`src/rtl/matmul_ctrl_pkg.sv`:
```
// Shared types for the matrix-multiply controller: FSM state encoding and the
// per-issue tag record carried alongside the datapath.
package matmul_ctrl_pkg;

  typedef enum logic [2:0] {
    ST_IDLE  = 3'd0,
    ST_LOAD  = 3'd1,
    ST_RUN   = 3'd2,
    ST_DRAIN = 3'd3,
    ST_DONE  = 3'd4
  } state_t;

  // Tag index is fixed-width so the record layout is project-wide; AW must not exceed it.
  localparam int unsigned TAG_IDX_W = 16;

  typedef struct packed {
    logic                 valid;
    logic                 first;
    logic                 last;
    logic [TAG_IDX_W-1:0] idx;
  } tag_t;

  localparam int unsigned TAG_W = $bits(tag_t);

endpackage

```
`src/rtl/matmul_ctrl_if.sv`:
```
// Control bus between the matmul controller and its host / RAM / accumulator datapath.
interface matmul_ctrl_if #(
  parameter int unsigned AW = 4
);

  logic          start;
  logic          ld_valid;
  logic          ld_ready;
  logic          we_m1;
  logic          we_m2;
  logic [AW-1:0] wr_addr;
  logic [AW-1:0] rd_addr_m1;
  logic [AW-1:0] rd_addr_m2;
  logic          acc_ena;
  logic          acc_clr;
  logic          res_valid;
  logic [AW-1:0] res_idx;
  logic          busy;
  logic          done;

  // master: the controller; slave: host, RAMs and accumulators it sequences
  modport master (
    input  start, ld_valid,
    output ld_ready, we_m1, we_m2, wr_addr, rd_addr_m1, rd_addr_m2,
           acc_ena, acc_clr, res_valid, res_idx, busy, done
  );

  modport slave (
    output start, ld_valid,
    input  ld_ready, we_m1, we_m2, wr_addr, rd_addr_m1, rd_addr_m2,
           acc_ena, acc_clr, res_valid, res_idx, busy, done
  );

endinterface

```
`src/rtl/matmul_ctrl_tag_delay.sv`:
```
// Fixed-depth shift register that delays issue tags to line up with the
// product-sum arriving at the accumulators.
module tag_delay #(
  parameter int unsigned DEPTH = 3,
  parameter int unsigned W     = 8
) (
  input  logic         clk,
  input  logic         rst,
  input  logic [W-1:0] din,
  output logic [W-1:0] dout
);

  generate
    if (DEPTH == 0) begin : g_pass
      assign dout = din;
    end else begin : g_sr
      logic [W-1:0] sr [DEPTH];

      always_ff @(posedge clk or negedge rst) begin
        if (!rst) begin
          for (int s = 0; s < int'(DEPTH); s++) sr[s] <= '0;
        end else begin
          sr[0] <= din;
          for (int s = 1; s < int'(DEPTH); s++) sr[s] <= sr[s-1];
        end
      end

      assign dout = sr[DEPTH-1];
    end
  endgenerate

endmodule

```
`src/rtl/matmul_ctrl.sv`:
```
// Sequencer for a DIM x DIM complex matrix multiply: loads both operand RAMs,
// issues i/j/k reads, and steers the accumulators via a delayed tag stream.
module matmul_ctrl
  import matmul_ctrl_pkg::*;
#(
  parameter int unsigned DIM      = 3,
  parameter int unsigned PIPE_LAT = 3,
  parameter int unsigned AW       = $clog2(DIM*DIM-1)+1
) (
  input  logic          clk,
  input  logic          rst,
  matmul_ctrl_if.master bus
);

  localparam int unsigned CW  = (DIM > 1) ? $clog2(DIM) : 1;
  localparam int unsigned NEL = DIM * DIM;

  state_t                 state, state_n;
  logic [AW-1:0]          waddr;
  logic                   msel;
  logic [CW-1:0]          ci, cj, ck;
  logic [CW-1:0]          ci_n, cj_n, ck_n;
  logic [AW-1:0]          rd_m1, rd_m2;
  logic                   fire_c, last_beat_c, last_issue_c;
  tag_t                   tag_in, tag_out;
  logic                   res_v;
  logic [TAG_IDX_W-1:0]   res_i;

  // State register
  always_ff @(posedge clk or negedge rst) begin
    if (!rst) state <= ST_IDLE;
    else      state <= state_n;
  end

  // Next-state and handshake decode
  always_comb begin
    state_n      = state;
    fire_c       = 1'b0;
    last_beat_c  = 1'b0;
    last_issue_c = 1'b0;
    case (state)
      ST_IDLE: begin
        if (bus.start) state_n = ST_LOAD;
      end
      ST_LOAD: begin
        fire_c      = bus.ld_valid;
        last_beat_c = fire_c & msel & (waddr == AW'(NEL-1));
        if (last_beat_c) state_n = ST_RUN;
      end
      ST_RUN: begin
        last_issue_c = (ci == CW'(DIM-1)) && (cj == CW'(DIM-1)) && (ck == CW'(DIM-1));
        if (last_issue_c) state_n = ST_DRAIN;
      end
      ST_DRAIN: begin
        // The final element's result is the last event out of the tag pipe.
        if (res_v && (res_i == TAG_IDX_W'(NEL-1))) state_n = ST_DONE;
      end
      ST_DONE: begin
        state_n = ST_IDLE;
      end
      default: begin
        state_n = ST_IDLE;
      end
    endcase
  end

  // k innermost, then j, then i
  always_comb begin
    ck_n = ck + CW'(1);
    cj_n = cj;
    ci_n = ci;
    if (ck == CW'(DIM-1)) begin
      ck_n = '0;
      cj_n = cj + CW'(1);
      if (cj == CW'(DIM-1)) begin
        cj_n = '0;
        ci_n = ci + CW'(1);
      end
    end
  end

  // Load beat counter: waddr walks each matrix, msel picks matrix 2
  always_ff @(posedge clk or negedge rst) begin
    if (!rst) begin
      waddr <= '0;
      msel  <= 1'b0;
    end else if (fire_c) begin
      if (waddr == AW'(NEL-1)) begin
        waddr <= '0;
        msel  <= ~msel;
      end else begin
        waddr <= waddr + AW'(1);
      end
    end
  end

  // Issue counters and registered read addresses; addresses hold outside RUN
  always_ff @(posedge clk or negedge rst) begin
    if (!rst) begin
      ci    <= '0;
      cj    <= '0;
      ck    <= '0;
      rd_m1 <= '0;
      rd_m2 <= '0;
    end else if (last_beat_c) begin
      ci    <= '0;
      cj    <= '0;
      ck    <= '0;
      rd_m1 <= '0;
      rd_m2 <= '0;
    end else if ((state == ST_RUN) && !last_issue_c) begin
      ci    <= ci_n;
      cj    <= cj_n;
      ck    <= ck_n;
      rd_m1 <= AW'(32'(ci_n) * DIM + 32'(ck_n));
      rd_m2 <= AW'(32'(ck_n) * DIM + 32'(cj_n));
    end
  end

  // Tag for the read issued this cycle
  always_comb begin
    tag_in = '0;
    if (state == ST_RUN) begin
      tag_in.valid = 1'b1;
      tag_in.first = (ck == '0);
      tag_in.last  = (ck == CW'(DIM-1));
      tag_in.idx   = TAG_IDX_W'(32'(ci) * DIM + 32'(cj));
    end
  end

  tag_delay #(
    .DEPTH (PIPE_LAT),
    .W     (TAG_W)
  ) u_tag_delay (
    .clk  (clk),
    .rst  (rst),
    .din  (tag_in),
    .dout (tag_out)
  );

  // Result strobe lands the cycle after the last accumulate of an element
  always_ff @(posedge clk or negedge rst) begin
    if (!rst) begin
      res_v <= 1'b0;
      res_i <= '0;
    end else begin
      res_v <= tag_out.valid & tag_out.last;
      if (tag_out.valid & tag_out.last) res_i <= tag_out.idx;
    end
  end

  assign bus.ld_ready   = (state == ST_LOAD);
  assign bus.we_m1      = fire_c & ~msel;
  assign bus.we_m2      = fire_c & msel;
  assign bus.wr_addr    = waddr;
  assign bus.rd_addr_m1 = rd_m1;
  assign bus.rd_addr_m2 = rd_m2;
  assign bus.acc_ena    = tag_out.valid;
  assign bus.acc_clr    = tag_out.valid & tag_out.first;
  assign bus.res_valid  = res_v;
  assign bus.res_idx    = AW'(res_i);
  assign bus.busy       = (state != ST_IDLE);
  assign bus.done       = (state == ST_DONE);

endmodule

```
`src/flat_wrapper.sv`:
```
// flat-port wrapper written by rule: the top's interface ports become plain ports
module matmul_ctrl_flat import matmul_ctrl_pkg::*;
#(
  parameter int unsigned DIM      = 3,
  parameter int unsigned PIPE_LAT = 3,
  parameter int unsigned AW       = $clog2(DIM*DIM-1)+1
)
  (clk, rst, bus_start, bus_ld_valid, bus_ld_ready, bus_we_m1, bus_we_m2, bus_wr_addr, bus_rd_addr_m1, bus_rd_addr_m2, bus_acc_ena, bus_acc_clr, bus_res_valid, bus_res_idx, bus_busy, bus_done);
  matmul_ctrl_if #(.AW(AW)) bus_i ();
  input  logic clk;
  input  logic rst;
  input wire logic [$bits(bus_i.start)-1:0] bus_start;
  input wire logic [$bits(bus_i.ld_valid)-1:0] bus_ld_valid;
  output wire logic [$bits(bus_i.ld_ready)-1:0] bus_ld_ready;
  output wire logic [$bits(bus_i.we_m1)-1:0] bus_we_m1;
  output wire logic [$bits(bus_i.we_m2)-1:0] bus_we_m2;
  output wire logic [$bits(bus_i.wr_addr)-1:0] bus_wr_addr;
  output wire logic [$bits(bus_i.rd_addr_m1)-1:0] bus_rd_addr_m1;
  output wire logic [$bits(bus_i.rd_addr_m2)-1:0] bus_rd_addr_m2;
  output wire logic [$bits(bus_i.acc_ena)-1:0] bus_acc_ena;
  output wire logic [$bits(bus_i.acc_clr)-1:0] bus_acc_clr;
  output wire logic [$bits(bus_i.res_valid)-1:0] bus_res_valid;
  output wire logic [$bits(bus_i.res_idx)-1:0] bus_res_idx;
  output wire logic [$bits(bus_i.busy)-1:0] bus_busy;
  output wire logic [$bits(bus_i.done)-1:0] bus_done;
  assign bus_i.start = bus_start;
  assign bus_i.ld_valid = bus_ld_valid;
  assign bus_ld_ready = bus_i.ld_ready;
  assign bus_we_m1 = bus_i.we_m1;
  assign bus_we_m2 = bus_i.we_m2;
  assign bus_wr_addr = bus_i.wr_addr;
  assign bus_rd_addr_m1 = bus_i.rd_addr_m1;
  assign bus_rd_addr_m2 = bus_i.rd_addr_m2;
  assign bus_acc_ena = bus_i.acc_ena;
  assign bus_acc_clr = bus_i.acc_clr;
  assign bus_res_valid = bus_i.res_valid;
  assign bus_res_idx = bus_i.res_idx;
  assign bus_busy = bus_i.busy;
  assign bus_done = bus_i.done;
  matmul_ctrl #(.DIM(DIM), .PIPE_LAT(PIPE_LAT), .AW(AW)) u_core (.clk(clk), .rst(rst), .bus(bus_i));
endmodule
```
`config.mk`:
```
export PLATFORM = asap7
export DESIGN_NAME = matmul_ctrl_flat
export DESIGN_NICKNAME = d
export VERILOG_FILES = /design/src/rtl/matmul_ctrl_pkg.sv /design/src/rtl/matmul_ctrl_if.sv /design/src/rtl/matmul_ctrl_tag_delay.sv /design/src/rtl/matmul_ctrl.sv /design/src/flat_wrapper.sv
export SDC_FILE = /design/constraint.sdc
export NUM_CORES = 1
export LEC_CHECK = 0
export BUFFER_PORTS_ARGS = -buffer_cell BUFx2_ASAP7_75t_R
export CAP_MARGIN = 25
export CORE_ASPECT_RATIO = 0.75
export CORE_MARGIN = 1.2
export CORE_UTILIZATION = 40
export CORNER = TC
export CTS_BUF_LIST = BUFx8_ASAP7_75t_R
export CTS_CLUSTER_DIAMETER = 50
export CTS_CLUSTER_SIZE = 10
export DETAILED_ROUTE_END_ITERATION = 7
export GPL_TIMING_DRIVEN = 0
export PLACE_DENSITY = 0.74
export SETUP_SLACK_MARGIN = 10.0
export SLEW_MARGIN = 25
export SYNTH_ARGS = -nofsm -noshare
export SYNTH_HDL_FRONTEND = slang
export SYNTH_SLANG_ARGS = --single-unit
```
`constraint.sdc`:
```
# times in ps, capacitances in fF
create_clock -name clk -period 260 [get_ports clk]
set_clock_uncertainty 15 [all_clocks]
set_input_delay 13 -clock clk [delete_from_list [all_inputs] [get_ports clk]]
set_output_delay 13 -clock clk [all_outputs]
set_load 2 [all_outputs]
```
=== Yosys cells after proc, flatten, opt, wreduce, memory -nomap -nowiden ===
Index checks and enable logic that the tools add are counted.

* Shift operators: 0
* Equality and inequality tests: 13
* Order comparisons: 0
* Multiplexer cells: 25
* Add/subtract/negate cells: 7
* Reduce and logical (&&, ||, !) cells: 11
* Divide/modulo/power cells: 0
* $mul: 3
* Bitwise logic cells: 7

{| class="wikitable"
|+ Operators with widths
! cell !! number
|-
| 2-to-1 mux 2 bit || 11
|-
| 2-to-1 mux 4 bit || 5
|-
| 2-to-1 mux 19 bit || 1
|-
| equality test 16 x 4 -> 1 bit, second input constant || 1
|-
| multiplier 2 x 2 -> 4 bit, second input constant || 3
|-
| 2-to-1 mux 3 bit || 4
|-
| one-hot mux 3 bit (4 select lines) || 1
|-
| adder 4 x 2 -> 4 bit || 2
|-
| adder 2 x 1 -> 2 bit, second input constant || 3
|-
| bitwise AND 1 bit || 6
|-
| equality test 2 bit, second input constant || 3
|-
| equality test 3 x 2 -> 1 bit, second input constant || 2
|-
| inequality test 2 x 1 -> 1 bit, second input constant || 3
|-
| adder 4 x 2 -> 5 bit || 1
|-
| adder 4 x 1 -> 4 bit, second input constant || 1
|-
| equality test 4 bit, second input constant || 1
|-
| logical AND 1 bit || 4
|-
| AND reduction 4 bit || 1
|-
| equality test 3 x 1 -> 1 bit, second input constant || 1
|-
| equality test 3 bit, second input constant || 1
|-
| logical NOT 3 bit || 1
|-
| 2-to-1 mux 1 bit || 3
|-
| nonzero test 3 bit || 1
|-
| logical NOT 2 bit || 1
|-
| 5 further kinds || 5
|}

* Input bits: 4
* Output and inout port bits: 24
* Latch bits: 0
* Memory bits (writable): 0
* Bits in registers: 96
* Logic and storage cells: 79
* Bits in read-only memories: 0
* Memories: 0

=== Longest topological paths before layout ===
Gate-level depths: netlist of the first run.

* Word-level depth: 8
* Gate-level depth with buffers: 8
* Mapped depth without buffers: 5

=== Hierarchy ===
From an unflattened synthesis of the first run, not the netlist that was laid out.

* Cells, all modules: 358
* Area total of the unflattened synthesis: 58.932 um^2

{| class="wikitable"
|+ Modules (own cells, without submodules)
! module !! seq. area each (um^2) !! area an instance (um^2) !! instances !! cells an instance
|-
| matmul_ctrl || 14.784 || 31.741 || 1 || 224
|-
| tag_delay || 21.608 || 27.192 || 1 || 134
|}

=== Worst setup path after synthesis of the first run ===
No wires, ideal clock.

* Kind: register -> register
* From: register u_core.state[1]
* To: register u_core.ci[0]
* Arrival time: 247.6 ps
* Setup time: 8.5 ps
* Buffers on the path: 1
* Clock period less this slack: 271.1 ps
* Required time: 236.5 ps
* Stages on the path, launching flop included: 7
* Path slack: -11.1 ps
* Cells stage by stage: DFFASRHQNx1 > NAND2x2 > OR3x1 > BUFx3 > OR3x2 > AO22x2 > AO21x2

* Word-level cells in the longest chain between the ends: 5
* Elaborated cells between the ends (all ways): 8
* Those cells by class: 2 x eq/ne; 3 x mux; 3 x reduce/logical

{| class="wikitable"
|+ Ends and longest elaborated chain
! element !! RTL line !! source
|-
| start: declaration || matmul_ctrl.sv:18 || <nowiki>state_t state, state_n;</nowiki>
|-
| start signal: assignment || matmul_ctrl.sv:32 || <nowiki>else state <= state_n;</nowiki>
|-
| equality test 3 x 2 -> 1 bit || matmul_ctrl.sv:41, matmul_ctrl.sv:111 ||
|-
| 2-to-1 mux 1 bit || matmul_ctrl.sv:41 || <nowiki>case (state)</nowiki>
|-
| logical NOT 1 bit || matmul_ctrl.sv:111 || <nowiki>end else if ((state == ST_RUN) && !last_issue_c) begin</nowiki>
|-
| logical AND 1 bit || matmul_ctrl.sv:111 ||
|-
| nonzero test 2 bit (no source line) || - ||
|-
| end signal: assignment || matmul_ctrl.sv:112 || <nowiki>ci <= ci_n;</nowiki>
|-
| end: declaration || matmul_ctrl.sv:21 || <nowiki>logic [CW-1:0] ci, cj, ck;</nowiki>
|}

Several ways; a longest one is shown, not always the timed one.
A chain may end at the register's enable or synchronous reset.

=== Worst setup path after layout of the first run ===
Same ends and word-level chain as after synthesis.

==> flow_summary.ini, run 1 <==
[setup_path]
reg2reg_depth = 7
cp.required_ps = 289
critPathMaxFanout = 5
crit_start = u_core.state[1]
critPathKind = reg2reg
r2r-end = u_core.ci[0]
ff2ff_setup_slack_ps = -18
rr_startpoint = u_core.state[1]
end_kind = flip-flop
critPathArrivalTime_ps = 307
start_kind = flip-flop

[clock_tree]
cts-root-buf = BUFx8
clk_path_buf_depth = 2
cts_tree = done
htreeDepth = 2
cts_made_buffers = 5
clk_latency_ps = 50
clock-sinks = 48
clkTransAtPathRegs_ps = 18

[detailed_routing]
dr.first_iter.drc_count = 56
firstDrtPassIters = 2
ant_nets = 0
route.m4.wl_microns = 47
wirelength_microns = 534
wl_m2_microns = 209
vias_per_cell = 5.838
m3WireLength_microns = 262
wl_per_cell_microns = 1.439
drc = 0
vias = 2166

[global_routing]
track_usage = 0.05504
overflow = 0
grt_pass1_wl_microns = 933
grt_max_degree = 49
grt_pass1_vias = 2145

[status]
status = finished, violations left
violations = setup timing

[timing]
period_share = 1.068
drv_slew = 0
period_needed_ps = 277.6
finalSetupViolCount = 16
grt_setup_unrepaired = true
worst_slack_ps = -17.65
finalHoldViolCount = 0
final.setup.tns_ps = -189.9
fmax_mhz = 3602
tightest_slew_ps = 206.2
slew_headroom = 0.3557

[die]
num_io_pins = 28
die_x_microns = 12.81
core_area_sq_um = 78.38
die_area_sq_um = 130.8
num_rows = 28
die_h_microns = 10.21
initial_core_util = 0.4148

[synth]
netlist.area_leader.share = 0.5596
ys_seq_elements = 48
avgSynthCellArea_sq_um = 0.1526
ys_types = 33
yosysSeqAreaShare = 0.5596
yosysTopAreaCell = DFFASRHQNx1
synthFlopType = DFFASRHQNx1
synth_area_leaders = DFFASRHQNx1, INVx1, NAND2x1
syn-cell-area_sq_um = 32.51
async_reset_ff_frac = 1.000
yosysWarnings = 1
synthCells = 213

[flow_run]
max-cap-violations = 0

[min_path]
hold_path_class = in2async

[placed_design]
finalWeightedCongestion = 0.5135
hpwl_microns = 362.7
dp.cells = 343
port-buffer-count = 27

[power_and_ir_drop]
vdd_drop_max_v = 0.005330
power.leakage_nw = 30.84
p_per_area_nw_per_um2 = 21910

[finish]
fin_nets = 318
instances_no_fill = 371
area_delta_synth_final_pct = 28.25
diodes = 0
drive_gt1_frac = 0.3460
mostFrequentLayoutCells = DFFASRHQNx1, TIEHIx1, INVx1
-- metal layers --
metal | part of all wire | GRT usage | vias up
M1 | - | - | 842
M2 | 0.39 | 0.1218 | 1190
M3 | 0.49 | 0.1094 | 112
M4 | 0.088 | 0.02177 | 22
M5 | 0.028 | 0.01537 | 0
M6 | 0 | 0 | 0
M7 | 0 | 0 | -
-- sequential cells by signal, summed over array words and instances, names as in the netlist --
signal and flops:
u_core.bus.rd_addr_m1 4, u_core.bus.rd_addr_m2 4, u_core.bus.res_valid 1, u_core.bus.wr_addr 4
u_core.ci 2, u_core.cj 2, u_core.ck 2, u_core.msel 1
u_core.res_i 4, u_core.state 3, u_core.u_tag_delay.dout 7, u_core.u_tag_delay.g_sr.sr 14
-- what timing repair did --
action / 4_1_cts / 5_1_grt
pin swaps: 18 / 11
hold endpoints to repair: 49 / 0
setup buffers: 18 / 1
setup endpoints to repair: 25 / 24
hold buffers: 2 / 0
gates resized for setup: 11 / 4
cloned: 1 / 0
-- final cells by class --
cell class / count / area [sq um]
Inverter: 45 / 2.041
Sequential cell: 48 / 18.20
Clock buffer: 6 / 1.050
Clock inverter: 2 / 0.1750
Timing Repair Buffer: 47 / 3.922
Multi-Input combinational cell: 109 / 11.45
Fill cell: 392 / 36.68
Tie cell: 48 / 2.100
Tap cell: 56 / 1.633
Buffer: 10 / 1.137
-- worst max path at each step --
| stage | end | depth (start not counted) | slack, ps |
|---|---|---|---|
| 6_report | u_core.ci[0] | 7 | -18 |
| 5_1_grt | u_core.cj[0] | 6 | -24 |
| 2_1_floorplan | u_core.ci[0] | 7 | -10 |
| 3_5_place_dp | u_core.ci[0] | 7 | -25 |
| 4_1_cts | u_core.ci[0] | 6 | -16 |
| 3_3_place_gp | u_core.ci[0] | 7 | -25 |
-- Yosys cell counts (3+ instances only) --
| library cell | n |
|---|---|
| BUFx3 | 3 |
| AND2x2 | 7 |
| OR4x1 | 4 |
| OAI21x1 | 3 |
| NAND2x1 | 12 |
| BUFx6f | 3 |
| INVx1 | 43 |
| OA211x2 | 6 |
| OR3x1 | 11 |
| OA21x2 | 10 |
| AND4x1 | 5 |
| DFFASRHQNx1 | 48 |
| XNOR2x2 | 5 |
| AND3x1 | 6 |
| OAI22x1 | 5 |
| BUFx2 | 4 |
| NOR2x1 | 8 |
| AO21x1 | 11 |
-- critical path, cell delays in order, from the launching register on --
cell and delay, ps:
DFFASRHQNx1 74, BUFx3 29, OR3x1 32, BUFx6f 21, AO21x1 27, BUFx6f 23, AO22x2 28, AO21x2 23
-- power breakdown --
part           internal (mW)  switching (mW)
sequential             0.247          0.0454
combinational          0.240           0.226
clock                 0.0825          0.0734
-- stage by stage --
stage / hold slack, ps / power (mW) / utilization / cell area, sq um / setup WS [ps]
after floorplan: -23.16 / 0.6238 / - / 34.61 / -10.41
after global placement: 31.66 / 0.7036 / 0.4875 / 38.21 / -25.04
after detailed placement: 31.92 / 0.7084 / 0.4875 / 38.21 / -24.89
after CTS: 6.760 / 0.9115 / 0.5320 / 41.70 / -15.60
after global routing: 9.303 / 0.9528 / 0.5320 / 41.70 / -23.85
final: 2.937 / 0.9135 / 0.5320 / 41.70 / -17.65
-- cells by family after synthesis --
logic type | share of synthesized area
AO/OA/AOI/OAI | 0.1502
XOR/XNOR | 0.02466
adder cells (fa/ha/maj) | 0.004036
buffers and inverters | 0.09238
flip-flops | 0.5596
other | 0.001345
AND/OR/NAND/NOR | 0.1677
(Power assumes the default switching activity.)
==> run 2, diff against run 1 <==
CORE_MARGIN = not set   (was 1.2)
clock period = 220 ps   (was 260 ps; I/O delays follow)
==> flow_summary.ini, run 2 (synthesized netlist as in run 1, its figures left out) <==
[setup_path]
critPathMaxFanout = 6
endpoint = u_core.state[1]
end_kind = flip-flop
rr_startpoint = u_core.state[2]
cp.required_ps = 237
start_kind = flip-flop
critPathKind = reg2reg
reg2reg_depth = 7
critPathArrivalTime_ps = 288
crit_start = u_core.state[2]
r2r-end = u_core.state[1]
ff2ff_setup_slack_ps = -51

[clock_tree]
clk_path_buf_depth = 2
clk_latency_ps = 49
clkTransAtPathRegs_ps = 17
cts-root-buf = BUFx8
cts_tree = done
cts_made_buffers = 5
htreeDepth = 2
clock-sinks = 48

[timing]
tightest_slew_ps = 217.7
worst_slack_ps = -51.32
fmax_mhz = 3686
drv_slew = 0
period_share = 1.233
slew_headroom = 0.3198
holdWs_ps = -4.162
grt_setup_unrepaired = true
final.setup.tns_ps = -1159
finalSetupViolCount = 32
finalHoldViolCount = 9
period_needed_ps = 271.3

[finish]
mostFrequentLayoutCells = DFFASRHQNx1, TIEHIx1, INVx1
largest_reg_flops = 14
fin_area_sq_um = 42.08
instances_no_fill = 374
fin_nets = 321
drive_gt1_frac = 0.3522
diodes = 0
top_register = u_core.u_tag_delay.g_sr.sr
area_delta_synth_final_pct = 29.42
final_util = 0.5368

[placed_design]
place_ws_ps = -66.01
dp.cells = 343
place_area_sq_um = 38.27
port-buffer-count = 27
hpwl_microns = 372.7
finalWeightedCongestion = 0.5326

[detailed_routing]
vias_per_cell = 5.880
drc = 0
dr.first_iter.drc_count = 84
wl_per_cell_microns = 1.492
vias = 2199
firstDrtPassIters = 3
ant_nets = 0
wirelength_microns = 558

[die]
num_rows = 28
die_h_microns = 9.808
core_area_sq_um = 78.38
die_x_microns = 12.41
die_area_sq_um = 121.7
initial_core_util = 0.4148
num_io_pins = 28

[power_and_ir_drop]
power.total_mw = 1.089
vdd_drop_max_v = 0.007326
power.leakage_nw = 31.77
p_per_area_nw_per_um2 = 25880

[global_routing]
grt_pass1_wl_microns = 929
grt_pass1_vias = 2121
overflow = 0
grt_max_degree = 49
track_usage = 0.05792

[status]
violations = hold timing, setup timing
status = finished, violations left

[flow_run]
max-cap-violations = 0

[min_path]
hold_path_class = in2async
-- run 2: where the power goes --
group / internal (mW) / switching [mW] / total, mW / leakage, nW
Sequential: 0.292 / 0.0510 / 0.343 / 7.26
Combinational: 0.290 / 0.272 / 0.562 / 22.9
Clock: 0.0974 / 0.0874 / 0.185 / 1.64
Total: 0.679 / 0.410 / 1.09 / 31.8
-- run 2: timing repair --
| item | in CTS | in global routing |
|---|---|---|
| gates cloned | 0 | 0 |
| hold buffers | 2 | 0 |
| endpoints found under the hold margin | 49 | 0 |
| pin swaps | 19 | 10 |
| setup buffers | 20 | 6 |
| endpoints found under the setup margin | 33 | 33 |
| resized for setup | 14 | 1 |
-- run 2: how the worst min path moves through the flow --
stage                                           endpoint  slack, ps  cells past startpoint                            from
after floorplan                 u_core.bus.rd_addr_m1[0]        -25                      0                             rst
final                     u_core.u_tag_delay.g_sr.sr[35]         -4                      2                             rst
after global routing         u_core.u_tag_delay.dout[17]          8                      2                             rst
after detailed placement      u_core.u_tag_delay.dout[3]         32                      1  u_core.u_tag_delay.g_sr.sr[22]
after CTS                    u_core.u_tag_delay.dout[17]          6                      2                             rst
after global placement       u_core.u_tag_delay.dout[16]         32                      1  u_core.u_tag_delay.g_sr.sr[35]
-- run 2: critical path, cell delays in order (launching register included) --
cell	delay, ps
DFFASRHQNx1	76
NAND2x2	14
OR3x1	29
BUFx3	24
OR3x2	47
BUFx3	25
INVx2	9
OR3x1	15
-- run 2: layer usage --
layer,part of all wire,global-route usage,routed length [microns],up-vias
M1,-,-,-,848
M3,0.52,0.1239,292,93
M7,0,0,0,-
M4,0.081,0.02204,45,20
M5,0.022,0.01358,12,0
M6,0,0,0,0
M2,0.37,0.1215,207,1238
-- run 2: final cells by class --
cell class,instances,area (sq um)
Timing Repair Buffer,50,4.345
Clock inverter,2,0.1750
Multi-Input combinational cell,109,11.39
Tap cell,56,1.633
Tie cell,48,2.100
Buffer,10,1.137
Fill cell,424,36.30
Inverter,45,2.056
Clock buffer,6,1.050
Sequential cell,48,18.20
